===== config.mk =====
export PLATFORM = asap7
export DESIGN_NAME = pipe_hazard_unit
export DESIGN_NICKNAME = d
export VERILOG_FILES = /design/src/rtl/pipe_hazard_unit_pkg.sv /design/src/rtl/pipe_fwd_mux.sv /design/src/rtl/pipe_hazard_unit.sv
export SDC_FILE = /design/constraint.sdc
export NUM_CORES = 1
export LEC_CHECK = 0
export ABC_AREA = 0
export BUFFER_PORTS_ARGS = -buffer_cell BUFx2_ASAP7_75t_R
export CORE_AREA = 0.5 0.5 22.4 22.6
export CORNER = BC
export CTS_CLUSTER_DIAMETER = 15
export DETAILED_ROUTE_END_ITERATION = 6
export DIE_AREA = 0 0 22.9 23.1
export GPL_TIMING_DRIVEN = 0
export PLACE_DENSITY = 0.59
export SETUP_SLACK_MARGIN = 15.0
export SYNTH_ARGS = -nofsm -noshare
export SYNTH_HDL_FRONTEND = slang
export SYNTH_SLANG_ARGS = --single-unit

===== constraint.sdc =====
# times in ps, capacitances in fF
create_clock -name clk -period 210 [get_ports clk]
set_clock_uncertainty 20 [all_clocks]
set_input_delay 10.5 -clock clk [delete_from_list [all_inputs] [get_ports clk]]
set_output_delay 10.5 -clock clk [all_outputs]
set_load 0.5 [all_outputs]

===== src/rtl/pipe_hazard_unit_pkg.sv =====
// Shared types for the LEGv8 hazard unit: shadow-slot layout, forward-select
// codes, the XZR default index and the bubble (NOP) slot encoding.
package pipe_pkg;

    localparam int REG_AW_MAX   = 8;
    localparam int ZERO_REG_DEF = 31;

    typedef struct packed {
        logic                  valid;
        logic [REG_AW_MAX-1:0] rd;
        logic                  wr;
        logic                  load;
        logic                  setflag;
        logic [REG_AW_MAX-1:0] rn;
        logic [REG_AW_MAX-1:0] rm;
    } slot_t;

    typedef enum logic [1:0] {
        FWD_RF  = 2'd0,
        FWD_MEM = 2'd1,
        FWD_WB  = 2'd2
    } fwd_sel_e;

    // Bubble: invalid, and every register field parked on XZR so it never matches.
    function automatic slot_t nop_slot(input logic [REG_AW_MAX-1:0] zr);
        slot_t s;
        s         = '0;
        s.rd      = zr;
        s.rn      = zr;
        s.rm      = zr;
        return s;
    endfunction

    function automatic logic slot_match(input logic                  valid,
                                        input logic                  wr,
                                        input logic [REG_AW_MAX-1:0] rd,
                                        input logic [REG_AW_MAX-1:0] r,
                                        input logic [REG_AW_MAX-1:0] zr);
        return valid & wr & (rd == r) & (r != zr);
    endfunction

endpackage


===== src/rtl/pipe_fwd_mux.sv =====
// Operand forwarding select: MEM (non-load) beats WB beats register file.
module pipe_fwd_mux
    import pipe_pkg::*;
#(
    parameter int DATA_W   = 64,
    parameter int ZERO_REG = ZERO_REG_DEF
) (
    input  logic [REG_AW_MAX-1:0] src,
    input  logic                  mem_valid,
    input  logic                  mem_wr,
    input  logic                  mem_load,
    input  logic [REG_AW_MAX-1:0] mem_rd,
    input  logic                  wb_valid,
    input  logic                  wb_wr,
    input  logic [REG_AW_MAX-1:0] wb_rd,
    input  logic [DATA_W-1:0]     rf_data,
    input  logic [DATA_W-1:0]     mem_data,
    input  logic [DATA_W-1:0]     wb_data,
    output logic [1:0]            sel,
    output logic [DATA_W-1:0]     data
);

    localparam logic [REG_AW_MAX-1:0] ZR = REG_AW_MAX'(ZERO_REG);

    logic mem_hit;
    logic wb_hit;

    assign mem_hit = slot_match(mem_valid, mem_wr, mem_rd, src, ZR) & ~mem_load;
    assign wb_hit  = slot_match(wb_valid, wb_wr, wb_rd, src, ZR);

    always_comb begin
        sel  = FWD_RF;
        data = rf_data;
        if (mem_hit) begin
            sel  = FWD_MEM;
            data = mem_data;
        end else if (wb_hit) begin
            sel  = FWD_WB;
            data = wb_data;
        end
    end

endmodule


===== src/rtl/pipe_hazard_unit.sv =====
// Stall / bubble / flush and forwarding control for the 5-stage LEGv8 pipeline.
// Define HAZARD_PERF_CNT_EN to add saturating stall and flush event counters.
module pipe_hazard_unit
    import pipe_pkg::*;
#(
    parameter int DATA_W   = 64,
    parameter int REG_AW   = 5,
    parameter int ZERO_REG = ZERO_REG_DEF
) (
    input  logic              clk,
    input  logic              reset,
    input  logic [REG_AW-1:0] id_rn,
    input  logic [REG_AW-1:0] id_rm,
    input  logic              id_rn_used,
    input  logic              id_rm_used,
    input  logic [REG_AW-1:0] id_rd,
    input  logic              id_wr,
    input  logic              id_load,
    input  logic              id_setflag,
    input  logic              id_flagbr,
    input  logic              id_cbr,
    input  logic              branch_taken,
    input  logic [DATA_W-1:0] mem_alu,
    input  logic [DATA_W-1:0] wb_data,
    input  logic [DATA_W-1:0] ex_rf_a,
    input  logic [DATA_W-1:0] ex_rf_b,
    input  logic [DATA_W-1:0] id_rf_a,
    input  logic [DATA_W-1:0] id_rf_b,
    output logic [DATA_W-1:0] ex_opa,
    output logic [DATA_W-1:0] ex_opb,
    output logic [DATA_W-1:0] id_opa,
    output logic [DATA_W-1:0] id_opb,
    output logic              stall,
    output logic              idex_bubble,
    output logic              ifid_flush,
`ifdef HAZARD_PERF_CNT_EN
    output logic [31:0]       perf_stall_cnt,
    output logic [31:0]       perf_flush_cnt,
`endif
    output logic [1:0]        fwd_a_sel,
    output logic [1:0]        fwd_b_sel
);

    localparam logic [REG_AW_MAX-1:0] ZR = REG_AW_MAX'(ZERO_REG);

    function automatic logic [REG_AW_MAX-1:0] ext(input logic [REG_AW-1:0] r);
        logic [REG_AW_MAX-1:0] e;
        e             = '0;
        e[REG_AW-1:0] = r;
        return e;
    endfunction

    slot_t                 id_p0, ex_p1, mem_p2, wb_p3;
    logic [REG_AW_MAX-1:0] rn_p0, rm_p0;
    logic                  ex_vld, mem_vld, wb_vld;
    logic                  ex_hit_a, ex_hit_b, mem_ld_a, mem_ld_b;
    logic                  load_use, cbr_haz, flag_haz;
    logic [1:0]            id_sel_a, id_sel_b;

    assign rn_p0 = ext(id_rn);
    assign rm_p0 = ext(id_rm);

    always_comb begin
        id_p0 = '{valid: 1'b1, rd: ext(id_rd), wr: id_wr, load: id_load,
                  setflag: id_setflag, rn: rn_p0, rm: rm_p0};
    end

    // Slot state is masked while reset is held so outputs go quiet immediately.
    assign ex_vld  = ex_p1.valid  & ~reset;
    assign mem_vld = mem_p2.valid & ~reset;
    assign wb_vld  = wb_p3.valid  & ~reset;

    assign ex_hit_a = id_rn_used & slot_match(ex_vld, ex_p1.wr, ex_p1.rd, rn_p0, ZR);
    assign ex_hit_b = id_rm_used & slot_match(ex_vld, ex_p1.wr, ex_p1.rd, rm_p0, ZR);
    assign mem_ld_a = id_rn_used & mem_p2.load
                      & slot_match(mem_vld, mem_p2.wr, mem_p2.rd, rn_p0, ZR);
    assign mem_ld_b = id_rm_used & mem_p2.load
                      & slot_match(mem_vld, mem_p2.wr, mem_p2.rd, rm_p0, ZR);

    assign load_use = (ex_hit_a | ex_hit_b) & ex_p1.load;
    assign cbr_haz  = id_cbr & (ex_hit_a | ex_hit_b | mem_ld_a | mem_ld_b);
    assign flag_haz = id_flagbr & ex_vld & ex_p1.setflag;

    assign stall       = load_use | cbr_haz | flag_haz;
    assign idex_bubble = stall;
    assign ifid_flush  = branch_taken & ~stall;

    pipe_fwd_mux #(.DATA_W(DATA_W), .ZERO_REG(ZERO_REG)) u_fwd_ex_a (
        .src(ex_p1.rn), .mem_valid(mem_vld), .mem_wr(mem_p2.wr), .mem_load(mem_p2.load),
        .mem_rd(mem_p2.rd), .wb_valid(wb_vld), .wb_wr(wb_p3.wr), .wb_rd(wb_p3.rd),
        .rf_data(ex_rf_a), .mem_data(mem_alu), .wb_data(wb_data),
        .sel(fwd_a_sel), .data(ex_opa)
    );

    pipe_fwd_mux #(.DATA_W(DATA_W), .ZERO_REG(ZERO_REG)) u_fwd_ex_b (
        .src(ex_p1.rm), .mem_valid(mem_vld), .mem_wr(mem_p2.wr), .mem_load(mem_p2.load),
        .mem_rd(mem_p2.rd), .wb_valid(wb_vld), .wb_wr(wb_p3.wr), .wb_rd(wb_p3.rd),
        .rf_data(ex_rf_b), .mem_data(mem_alu), .wb_data(wb_data),
        .sel(fwd_b_sel), .data(ex_opb)
    );

    // ID-side muxes feed the branch comparator; the WB match also covers write-through.
    pipe_fwd_mux #(.DATA_W(DATA_W), .ZERO_REG(ZERO_REG)) u_fwd_id_a (
        .src(rn_p0), .mem_valid(mem_vld), .mem_wr(mem_p2.wr), .mem_load(mem_p2.load),
        .mem_rd(mem_p2.rd), .wb_valid(wb_vld), .wb_wr(wb_p3.wr), .wb_rd(wb_p3.rd),
        .rf_data(id_rf_a), .mem_data(mem_alu), .wb_data(wb_data),
        .sel(id_sel_a), .data(id_opa)
    );

    pipe_fwd_mux #(.DATA_W(DATA_W), .ZERO_REG(ZERO_REG)) u_fwd_id_b (
        .src(rm_p0), .mem_valid(mem_vld), .mem_wr(mem_p2.wr), .mem_load(mem_p2.load),
        .mem_rd(mem_p2.rd), .wb_valid(wb_vld), .wb_wr(wb_p3.wr), .wb_rd(wb_p3.rd),
        .rf_data(id_rf_b), .mem_data(mem_alu), .wb_data(wb_data),
        .sel(id_sel_b), .data(id_opb)
    );

    // ID -> EX (_p1) -> MEM (_p2) -> WB (_p3); a stall injects a bubble into EX.
    always_ff @(posedge clk) begin
        if (reset) begin
            ex_p1  <= nop_slot(ZR);
            mem_p2 <= nop_slot(ZR);
            wb_p3  <= nop_slot(ZR);
        end else begin
            wb_p3  <= mem_p2;
            mem_p2 <= ex_p1;
            ex_p1  <= stall ? nop_slot(ZR) : id_p0;
        end
    end

`ifdef HAZARD_PERF_CNT_EN
    function automatic logic [31:0] sat_inc(input logic [31:0] c, input logic en);
        return (en && c != 32'hFFFF_FFFF) ? c + 32'd1 : c;
    endfunction

    always_ff @(posedge clk) begin
        if (reset) begin
            perf_stall_cnt <= '0;
            perf_flush_cnt <= '0;
        end else begin
            perf_stall_cnt <= sat_inc(perf_stall_cnt, stall);
            perf_flush_cnt <= sat_inc(perf_flush_cnt, ifid_flush);
        end
    end
`endif

    logic unused_fields;
    assign unused_fields = ^{mem_p2.setflag, mem_p2.rn, mem_p2.rm, wb_p3.load,
                             wb_p3.setflag, wb_p3.rn, wb_p3.rm, id_sel_a, id_sel_b};

endmodule


==> results of run 1 <==
==> registers in the layout (all words and copies together), names as in the netlist <==
name / cells
ex_p1: 19
mem_p2: 8
wb_p3: 7
==> logic make-up after synthesis <==
kind of cell,synth area share (%)
buffers and inverters,10.8
AO/OA/AOI/OAI,44.1
flip-flops,7.61
AND/OR/NAND/NOR,31.5
XOR/XNOR,6.06
==> power by group <==
part           internal, mW  switching [mW]  total [mW]
logic                 0.552           0.377       0.929
registers             0.254          0.0124       0.266
clock network         0.157          0.0857       0.243
total                 0.963           0.475        1.44
==> metrics by stage <==
| stage | setup WS (ps) | std cells |
|---|---|---|
| floorplan | -19.6 | 1151 |
| global placement | -60.2 | 1984 |
| detailed placement | -64.2 | 1984 |
| global route | -89.9 | 2115 |
| finish | -84.7 | 2115 |
| CTS | -81.3 | 2070 |
==> layer usage <==
layer  GRT usage (%)  part of all wire [%]
M2              35.9                    31
M3              33.7                    44
M4              9.56                    16
M5              9.82                   9.2
M6                 0                 0.012
M7                 0                     0
==> path summary, 6_finish.rpt <==
path / start / end / cells after the start / slack [ps]
max: mem_p2[19]$_SDFF_PP1_ / id_opa[29] / 8 / -85
min: id_rm[1] / ex_p1[1]$_SDFF_PP1_ / 5 / 0.4
max reg2reg: mem_p2[21]$_SDFF_PP1_ / ex_p1[3]$_SDFF_PP1_ / 8 / -71
min reg2reg: ex_p1[18]$_SDFF_PP0_ / mem_p2[18]$_SDFF_PP0_ / 1 / 16
==> layout make-up <==
class	count	area [µm²]	share of cell area, %
clock buffer	8	1.30	0.623
sequential	34	10.0	4.81
tap	162	4.72	2.27
buffer	162	20.1	9.63
multi-input combinational	930	109	52.1
timing repair buffer	793	62.5	30.0
inverter	26	1.21	0.581
==> layout by cell type (no fill, tap or decap), types with 5 or more instances in the layout <==
cell      Yosys  layout
NOR2x1        8       7
OA21x2      143     143
DFFHQNx2      0       7
BUFx6f        3      63
BUFx8         0       5
AO221x1     101     101
OA33x2       64      64
NAND2x1      11      11
OR5x1         6       5
XOR2x2       12      12
AO21x1       94      94
XNOR2x2      34      34
INVx1        24      23
AND3x1      107     103
OR2x2        26      26
OA22x2       71      71
BUFx3        30     186
AND2x2      136     123
OR3x1         8       7
AND4x1       65      65
NAND3x2      16      20
DFFHQNx1     34      27
AND2x4        2      15
BUFx2       127     671
BUFx12f       2      28
BUFx4f        0       9
==> repair_timing <==
action,in CTS,in global routing
endpoints found under the hold margin,23,0
endpoints found under the setup margin,282,282
pin swaps,15,42
gates resized for setup,138,145
setup buffers,22,31
gates cloned,7,14
hold buffers,49,0
==> critical path, cell delays in order, from the launching register on <==
cell	delay [ps]
DFFHQNx1	39
BUFx6f	17
XNOR2x2	25
OR4x1	37
NOR3x2	29
BUFx3	27
AO221x1	18
OA21x2	17
BUFx3	13
==> summary.md, run 1 <==
| Metric | Value |
|---|---|
| Hold_ws | `0.380 ps` |
| Worst-margin pin slew | `roughly 110 ps` |
| DRC Markers | `0` |
| Crit Path Category | `reg -> out` |
| Status | `finished, violations left` |
| Routed vias/inst | `8.59` |
| Hold WC Path Type | `in -> reg` |
| Clock buffer depth | `2` |
| Row cnt | `81` |
| Post-synthesis area per instance | `0.113 µm²` |
| DIE HEIGHT | `23.1 µm` |
| Fill cells | `2666` |
| First-pass GRT wire length | `approximately 11 mm` |
| Die Span X | `between 20 and 25 µm` |
| Ys flop type | `DFFHQNx1` |
| GRT overflow | `0` |
| Top cells by count, synth | `143 x OA21x2, 136 x AND2x2, 127 x BUFx2` |
| Worst Path Arrival | `roughly 260 ps` |
| Final GP Congestion | `0.655` |
| M3 wire len | `3.72 mm` |
| Post-route setup slack | `-84.7 ps` |
| Worst vdd ir | `0.00389 V` |
| Largest net degree at the start of global routing | `13` |
| Final min period | `about 300 ps` |
| Slew Viols, Final | `0` |
| Fin crit share | `140%` |
| Worst setup EP type | `primary output` |
| Top-count cell post-synth | `OA21x2` |
| Power Total | `between 1 and 1.5 mW` |
| Max-cap violation count | `0` |
| Initial Util | `27.3%` |
| M4 Routed Length | `about 1.3 mm` |
| PD cells | `6900 nW/µm²` |
| Hold Vio Cnt, Final | `0` |
| Final instance area | `208 µm²` |
| Post-synth top area cell | `AO221x1` |
| IO buf count | `671` |
| #FFs+latches synth | `34` |
| Die area | `529 µm²` |
| Register area share after synthesis | `7.61%` |
| Static Leak | `160 nW` |
| Post-Synthesis Cells | `1151` |
| Core Util, Final | `43.7%` |
| Async S/R FF share, synth | `0%` |
| Clock Latency Late Sink | `around 36 ps` |
| CP Launch Type | `flop` |
| Crit-path max FO | `10` |
| Setup TNS | `-21379 ps` |
| Syn_nets | `1560` |
| Via count | `18162` |
| Relative slew slack | `65.1%` |
| Antenna cells | `0` |
| Antenna Nets Post-Route | `0` |
| Post-DP HPWL | `6.78 mm` |
| Final #Nets | `between 2000 and 2500` |
| Wire length per cell | `about 4 µm` |
| Violated checks | `setup timing` |
| M2 WL | `2.68 mm` |
| Root Driver | `BUFx8` |
| RSZ-0062 raised after global routing | `true` |
| Io pins | `around 670` |
| Share of cells above drive strength 1 | `76.7%` |
| Number of global-route vias before repair | `16025` |
| GRT Resource Usage Total | `between 10% and 20%` |
| Synth top area share | `~11%` |
| Synth area leaders | `AO221x1 11%, OA21x2 11%, AND2x2 9.1%, OA22x2 7.9%, DFFHQNx1 7.6%` |
| DP Area | `188 µm²` |
| Core box area | `477 µm²` |
| Yosys cell types | `36` |
| Final WL | `8.53 mm` |
| H-tree depth | `2` |
| Critical Path RT | `180 ps` |
| Iteration-0 DRC Markers | `564` |
| Max Freq | `3.39 GHz` |
| Syn Std Cell Area | `130 µm²` |
| CTS tree | `built` |
| P&R area growth vs syn | `59.9%` |
| Synth warnings | `1` |
| DRT Pass-1 Iters | `5` |
| Clk sinks | `34` |
| Final setup violation count | `~280` |
| CTS Buf Count | `5` |
| CTS clock-pin slew for the worst setup and hold paths | `11 ps` |
No activity file was read; power rests on OpenSTA's default activity.
==> inputs of run 2 (changes only) <==
Settings changed: CTS_CLUSTER_DIAMETER 15 to 40, SKIP_LAST_GASP set to 1.
==> summary.md, run 2 (synthesized netlist as in run 1, its figures left out) <==
| Metric | Value |
|---|---|
| IO buf count | `671 (unchanged)` |
| Iteration-0 DRC Markers | `533 (-5.5%)` |
| Worst-margin pin slew | `112 ps (+0.806 ps)` |
| Hold WC Path Type | `in -> reg` |
| Io pins | `672 (unchanged)` |
| GRT Resource Usage Total | `18.0% (about the same)` |
| Violated checks | `setup timing` |
| Largest regs | `ex_p1: 19 flops, mem_p2: 8 flops, wb_p3: 7 flops` |
| Number of global-route vias before repair | `15986 (-0.24%)` |
| Setup TNS | `-21963 ps (-584 ps)` |
| Row cnt | `81 (unchanged)` |
| Placement Setup Slack | `-64.2 ps (unchanged)` |
| CTS Buf Count | `5 (unchanged)` |
| Clk sinks | `34 (unchanged)` |
| Hold depth | `5 (unchanged)` |
| Worst Path Arrival | `264 ps (about the same)` |
| GRT overflow | `0 (unchanged)` |
| DRT Pass-1 Iters | `5 (unchanged)` |
| Max-cap violation count | `0 (unchanged)` |
| Relative slew slack | `64.9% (-0.25 points)` |
| P&R area growth vs syn | `59.8% (about the same)` |
| Hold_ws | `0.157 ps (-0.223 ps)` |
| Die Span X | `22.9 µm (unchanged)` |
| WHS Endpoint | `ex_p1[1]$_SDFF_PP1_` |
| Final instance area | `208 µm² (about the same)` |
| HP Start | `id_rm[1]` |
| Status | `finished, violations left` |
| Reg2reg start | `mem_p2[21]$_SDFF_PP1_` |
| Slew Viols, Final | `0 (unchanged)` |
| Crit Path Category | `reg -> out` |
| Hold Vio Cnt, Final | `0 (unchanged)` |
| Core Util, Final | `43.6% (about the same)` |
| Fin crit share | `140% (about the same)` |
| Initial Util | `27.3% (unchanged)` |
| DRC Markers | `0 (unchanged)` |
| Die area | `529 µm² (unchanged)` |
| DIE HEIGHT | `23.1 µm (unchanged)` |
| Via count | `18306 (+0.79%)` |
| Commonest non-fill, non-tap cell in the layout | `BUFx2` |
| M3 usage | `33.7% (about the same)` |
| PD cells | `6910 nW/µm² (+0.10%)` |
| Gr busiest metal | `M2` |
| Clock buffer depth | `2 (unchanged)` |
| Max reg flops | `19 (unchanged)` |
| CP max-delay cell | `DFFHQNx1` |
| Clock Latency Late Sink | `36 ps (about the same)` |
| Crit-path most repeated cell | `BUFx6f` |
| Max Freq | `3.39 GHz (about the same)` |
| First-pass GRT wire length | `11.2 mm (about the same)` |
| RSZ-0062 raised after global routing | `true` |
| CP Launch Type | `flop` |
| H-tree depth | `2 (unchanged)` |
| Crit-path max FO | `12 (+2)` |
| Final GP Congestion | `0.655 (unchanged)` |
| Reg2Reg Depth | `8 (unchanged)` |
| Wire length per cell | `4.06 µm (+0.60%)` |
| Largest net degree at the start of global routing | `13 (unchanged)` |
| Final min period | `295 ps (+0.161 ps)` |
| Core box area | `477 µm² (unchanged)` |
| Final #Nets | `2370 (+0.38%)` |
| Worst vdd ir | `0.00389 V (+0.14%)` |
| Static Leak | `160 nW (-0.20%)` |
| Most frequent cells in the layout | `714 x BUFx2, 156 x BUFx3, 143 x OA21x2, 121 x AND2x2, 102 x AND3x1` |
| GRT M2 Usage | `36.0% (+0.094 points)` |
| Final setup violation count | `282 (unchanged)` |
| Largest register by flop count | `ex_p1` |
| CTS clock-pin slew for the worst setup and hold paths | `11 ps (about the same)` |
| Antenna Nets Post-Route | `0 (unchanged)` |
| R2R setup slack | `-73 ps (-2 ps)` |
| Critical Path RT | `180 ps (about the same)` |
| Antenna cells | `0 (unchanged)` |
| Post-DP HPWL | `6.78 mm (unchanged)` |
| Routed vias/inst | `8.62 (+0.37%)` |
| Final WL | `8.62 mm (+1.0%)` |
| DP Area | `188 µm² (unchanged)` |
| Post-route setup slack | `-84.9 ps (-0.161 ps)` |
| Largest stage delay, worst path | `39 ps (about the same)` |
| Worst setup EP type | `primary output` |
| Crit-path cells | `BUFx6f -> XNOR2x2 -> OR4x1 -> OR3x1 -> BUFx6f -> BUFx6f -> OA21x2 -> BUFx2` |
| CTS tree | `built` |
| Share of cells above drive strength 1 | `76.9% (+0.16 points)` |
| Crit Reg-Reg Endpoint | `ex_p1[3]$_SDFF_PP1_` |
| M4 Usage GRT | `9.45% (-0.12 points)` |
| Root Driver | `BUFx8` |
run 2: power breakdown:
group	switching (mW)	internal [mW]	leakage [nW]
combinational	0.380	0.549	154
clock	0.0869	0.157	1.12
sequential	0.0119	0.254	4.97
total	0.479	0.960	160
run 2: repair_timing:
| item | in CTS | in global routing |
|---|---|---|
| endpoints found under the hold margin | 23 | 0 |
| setup buffers | 22 | 34 |
| hold buffers | 49 | 0 |
| gates cloned | 7 | 20 |
| setup endpoints to repair | 282 | 282 |
| pin swaps | 12 | 53 |
| gates resized for setup | 99 | 138 |
run 2: how the worst max path moves through the flow:
| stage | start | to | slack [ps] | cells after the start |
|---|---|---|---|---|
| after global placement | mem_p2[19]$_SDFF_PP1_ | id_opa[28] | -60 | 8 |
| final | mem_p2[19]$_SDFF_PP1_ | id_opa[29] | -85 | 8 |
| after detailed placement | wb_p3[22]$_SDFF_PP1_ | id_opb[17] | -64 | 7 |
| after floorplan | mem_p2[21]$_SDFF_PP1_ | stall | -20 | 8 |
| after CTS | mem_p2[22]$_SDFF_PP1_ | id_opa[28] | -81 | 8 |
| after global routing | mem_p2[19]$_SDFF_PP1_ | id_opa[29] | -91 | 8 |
run 2: final cells by class:
class | count | area (µm²)
fill | 2649 | 269
multi-input combinational | 931 | 109
timing repair buffer | 801 | 62.6
buffer | 162 | 19.5
sequential | 34 | 10.0
tap | 162 | 4.72
clock buffer | 8 | 1.30
inverter | 26 | 1.21
run 2: through the flow:
| stage | total power [mW] | cells |
|---|---|---|
| after global placement | 1.12 | 1984 |
| after CTS | 1.40 | 2070 |
| after global routing | 1.47 | 2124 |
| final | 1.44 | 2124 |
| after detailed placement | 1.12 | 1984 |
| after floorplan | 0.705 | 1151 |
run 2: routing by layer:
layer	vias to the layer above	routed length, µm
M2	9568	2710
M1	6111	-
M7	-	0
M5	2	795
M3	2103	3760
M4	522	1350
M6	0	0
run 2: critical path, delay by kind of cell (launching register included):
kind | cells | cell delay [ps]
flops | 1 | 39
compound gates | 1 | 18
buf+inv | 4 | 72
simple gates | 2 | 63
xor+xnor | 1 | 25
==> inputs of run 3 (changes only) <==
Settings changed: GPL_TIMING_DRIVEN 0 to not set.
==> summary.md, run 3 (synthesized netlist as in run 1, its figures left out) <==
| Metric | Value |
|---|---|
| Hold Vio Cnt, Final | `0 (unchanged)` |
| Routed vias/inst | `8.56 (-0.70%)` |
| Final GP Congestion | `0.652 (-0.37%)` |
| Post-DP HPWL | `6.43 mm (-5.1%)` |
| GRT M2 Usage | `35.7% (-0.32 points)` |
| M4 Usage GRT | `8.55% (-0.90 points)` |
| Hold WC Path Type | `in -> reg` |
| CTS clock-pin slew for the worst setup and hold paths | `12 ps (about the same)` |
| Via count | `18093 (-1.2%)` |
| Antenna cells | `0 (unchanged)` |
| M3 usage | `32.8% (-0.93 points)` |
| DRT Pass-1 Iters | `5 (unchanged)` |
| DIE HEIGHT | `23.1 µm (unchanged)` |
| Core box area | `477 µm² (unchanged)` |
| Fill cells | `2507 (-5.4%)` |
| Max reg flops | `19 (unchanged)` |
| Initial Util | `27.3% (unchanged)` |
| Worst-margin pin slew | `66.6 ps (-45.9 ps)` |
| Critical Path RT | `180 ps (about the same)` |
| Slew Viols, Final | `0 (unchanged)` |
| Final min period | `292 ps (-3.34 ps)` |
| Clk sinks | `34 (unchanged)` |
| Crit path to | `ex_opa[10]` |
| First-pass GRT wire length | `10.9 mm (-2.6%)` |
| PD cells | `6950 nW/µm² (+0.51%)` |
| Reg2Reg Depth | `10 (+2)` |
| Largest register by flop count | `ex_p1` |
| Clock buffer depth | `2 (unchanged)` |
| Final #Nets | `2360 (-0.42%)` |
| CP Launch Type | `flop` |
| Share of cells above drive strength 1 | `77.0% (+0.14 points)` |
| Clock Latency Late Sink | `36 ps (about the same)` |
| Row cnt | `81 (unchanged)` |
| Worst Path Arrival | `261 ps (-3 ps)` |
| Antenna Nets Post-Route | `0 (unchanged)` |
| Iteration-0 DRC Markers | `691 (+30%)` |
| Final WL | `8.30 mm (-3.6%)` |
| Most frequent cells in the layout | `584 x BUFx2, 240 x BUFx3, 143 x OA21x2, 113 x AND2x2, 102 x AND3x1` |
| Relative slew slack | `79.2% (+14 points)` |
| GRT Resource Usage Total | `17.4% (-0.62 points)` |
| Register area | `10.0 µm² (unchanged)` |
| Wire length per cell | `3.93 µm (-3.2%)` |
| Max Freq | `3.43 GHz (+1.1%)` |
| DRC Markers | `0 (unchanged)` |
| Core Util, Final | `44.4% (+0.79 points)` |
| CTS Buf Count | `5 (unchanged)` |
| Worst vdd ir | `0.00395 V (+1.4%)` |
| Gr busiest metal | `M2` |
| Die area | `529 µm² (unchanged)` |
| Status | `finished, violations left` |
| Crit-path max FO | `13 (+1)` |
| Largest regs | `ex_p1: 19 flops, mem_p2: 8 flops, wb_p3: 7 flops` |
| GRT overflow | `0 (unchanged)` |
| Crit Reg-Reg Endpoint | `ex_p1[2]$_SDFF_PP1_` |
| Area of the multi-input gates | `109 µm² (+0.28%)` |
| Setup TNS | `-20680 ps (+1283 ps)` |
| Worst setup EP type | `primary output` |
| P&R area growth vs syn | `62.7%` |
| RSZ-0062 raised after global routing | `true` |
| Io pins | `672 (unchanged)` |
| Commonest non-fill, non-tap cell in the layout | `BUFx2` |
| H-tree depth | `2 (unchanged)` |
| CTS tree | `built` |
| Crit. Startpoint | `wb_p3[21]$_SDFF_PP1_` |
| R2R setup slack | `-65 ps (+8 ps)` |
| Largest net degree at the start of global routing | `33 (+20)` |
| Max-cap violation count | `0 (unchanged)` |
| Die Span X | `22.9 µm (unchanged)` |
| IO buf count | `671 (unchanged)` |
| Post-route setup slack | `-81.5 ps (+3.34 ps)` |
| Violated checks | `setup timing` |
| Fin crit share | `139% (-1.6 points)` |
| Crit Path Category | `reg -> out` |
| Final setup violation count | `282 (unchanged)` |
| Static Leak | `166 nW (+3.7%)` |
| Number of global-route vias before repair | `15876 (-0.69%)` |
| Root Driver | `BUFx8` |
| Reg2reg start | `mem_p2[22]$_SDFF_PP1_` |
==> run 3: cell types whose count changed in the layout (fill, tap and decap cells not counted), sizes merged <==
cell | previous run | this run
BUF | 971 | 962
INV | 26 | 27
NAND3 | 21 | 20
OR2 | 28 | 27
==> run 3: routing by layer <==
layer / routed length, µm / share of wire, %
M7: 0 / 0
M2: 2560 / 31
M5: 717 / 8.6
M3: 3650 / 44
M4: 1370 / 17
M6: 5 / 0.060
==> run 3: critical path, cell delays in order (launching register included) <==
cell	delay (ps)
DFFHQNx2	47
BUFx3	17
XNOR2x2	25
AND3x4	22
BUFx3	15
AND3x4	21
BUFx12f	16
AO21x1	20
OA22x2	19
BUFx3	13
==> run 3: final cells by class <==
class                           instances  area share, %
Clock buffer                            8          0.612
Inverter                               26          0.605
Multi-Input combinational cell        929           51.5
Sequential cell                        34           4.73
Tap cell                              162           2.23
Timing Repair Buffer                  954           40.3
Timing Repair inverter                  1         0.0344
==> run 3: what timing repair did <==
item | CTS | global route
endpoints found under the hold margin | 22 | 0
endpoints found under the setup margin | 282 | 282
gates resized for setup | 160 | 146
pin swaps | 72 | 50
setup buffers | 27 | 17
hold buffers | 37 | 0
gates cloned | 18 | 17
==> run 3: power by group <==
group | switching (mW) | leakage (nW) | internal [mW]
Combinational | 0.383 | 159 | 0.581
Clock | 0.0869 | 1.12 | 0.157
Sequential | 0.0107 | 4.97 | 0.254
Total | 0.480 | 166 | 0.992
==> run 3: how the worst min path moves through the flow <==
stage	startpoint	endpoint	slack, ps	cells past startpoint
after floorplan	id_load	ex_p1[17]$_SDFF_PP0_	-9	1
after global placement	reset	wb_p3[18]$_SDFF_PP0_	3	2
after detailed placement	id_wr	ex_p1[18]$_SDFF_PP0_	4	2
after CTS	id_load	ex_p1[17]$_SDFF_PP0_	0.3	5
after global routing	id_setflag	ex_p1[16]$_SDFF_PP0_	0.6	5
final	id_load	ex_p1[17]$_SDFF_PP0_	0.4	5
==> run 3: through the flow <==
stage          instance area (µm²)  hold WS, ps  setup WS, ps  std cells  power (mW)
2_1_floorplan                  134        -8.94         -19.6       1151       0.705
3_3_place_gp                   191         3.34         -46.1       1990        1.15
3_5_place_dp                   191         3.56         -47.9       1990        1.16
4_1_cts                        204        0.323         -77.9       2080        1.44
5_1_grt                        212        0.612         -83.9       2114        1.50
6_report                       212        0.417         -81.5       2114        1.47
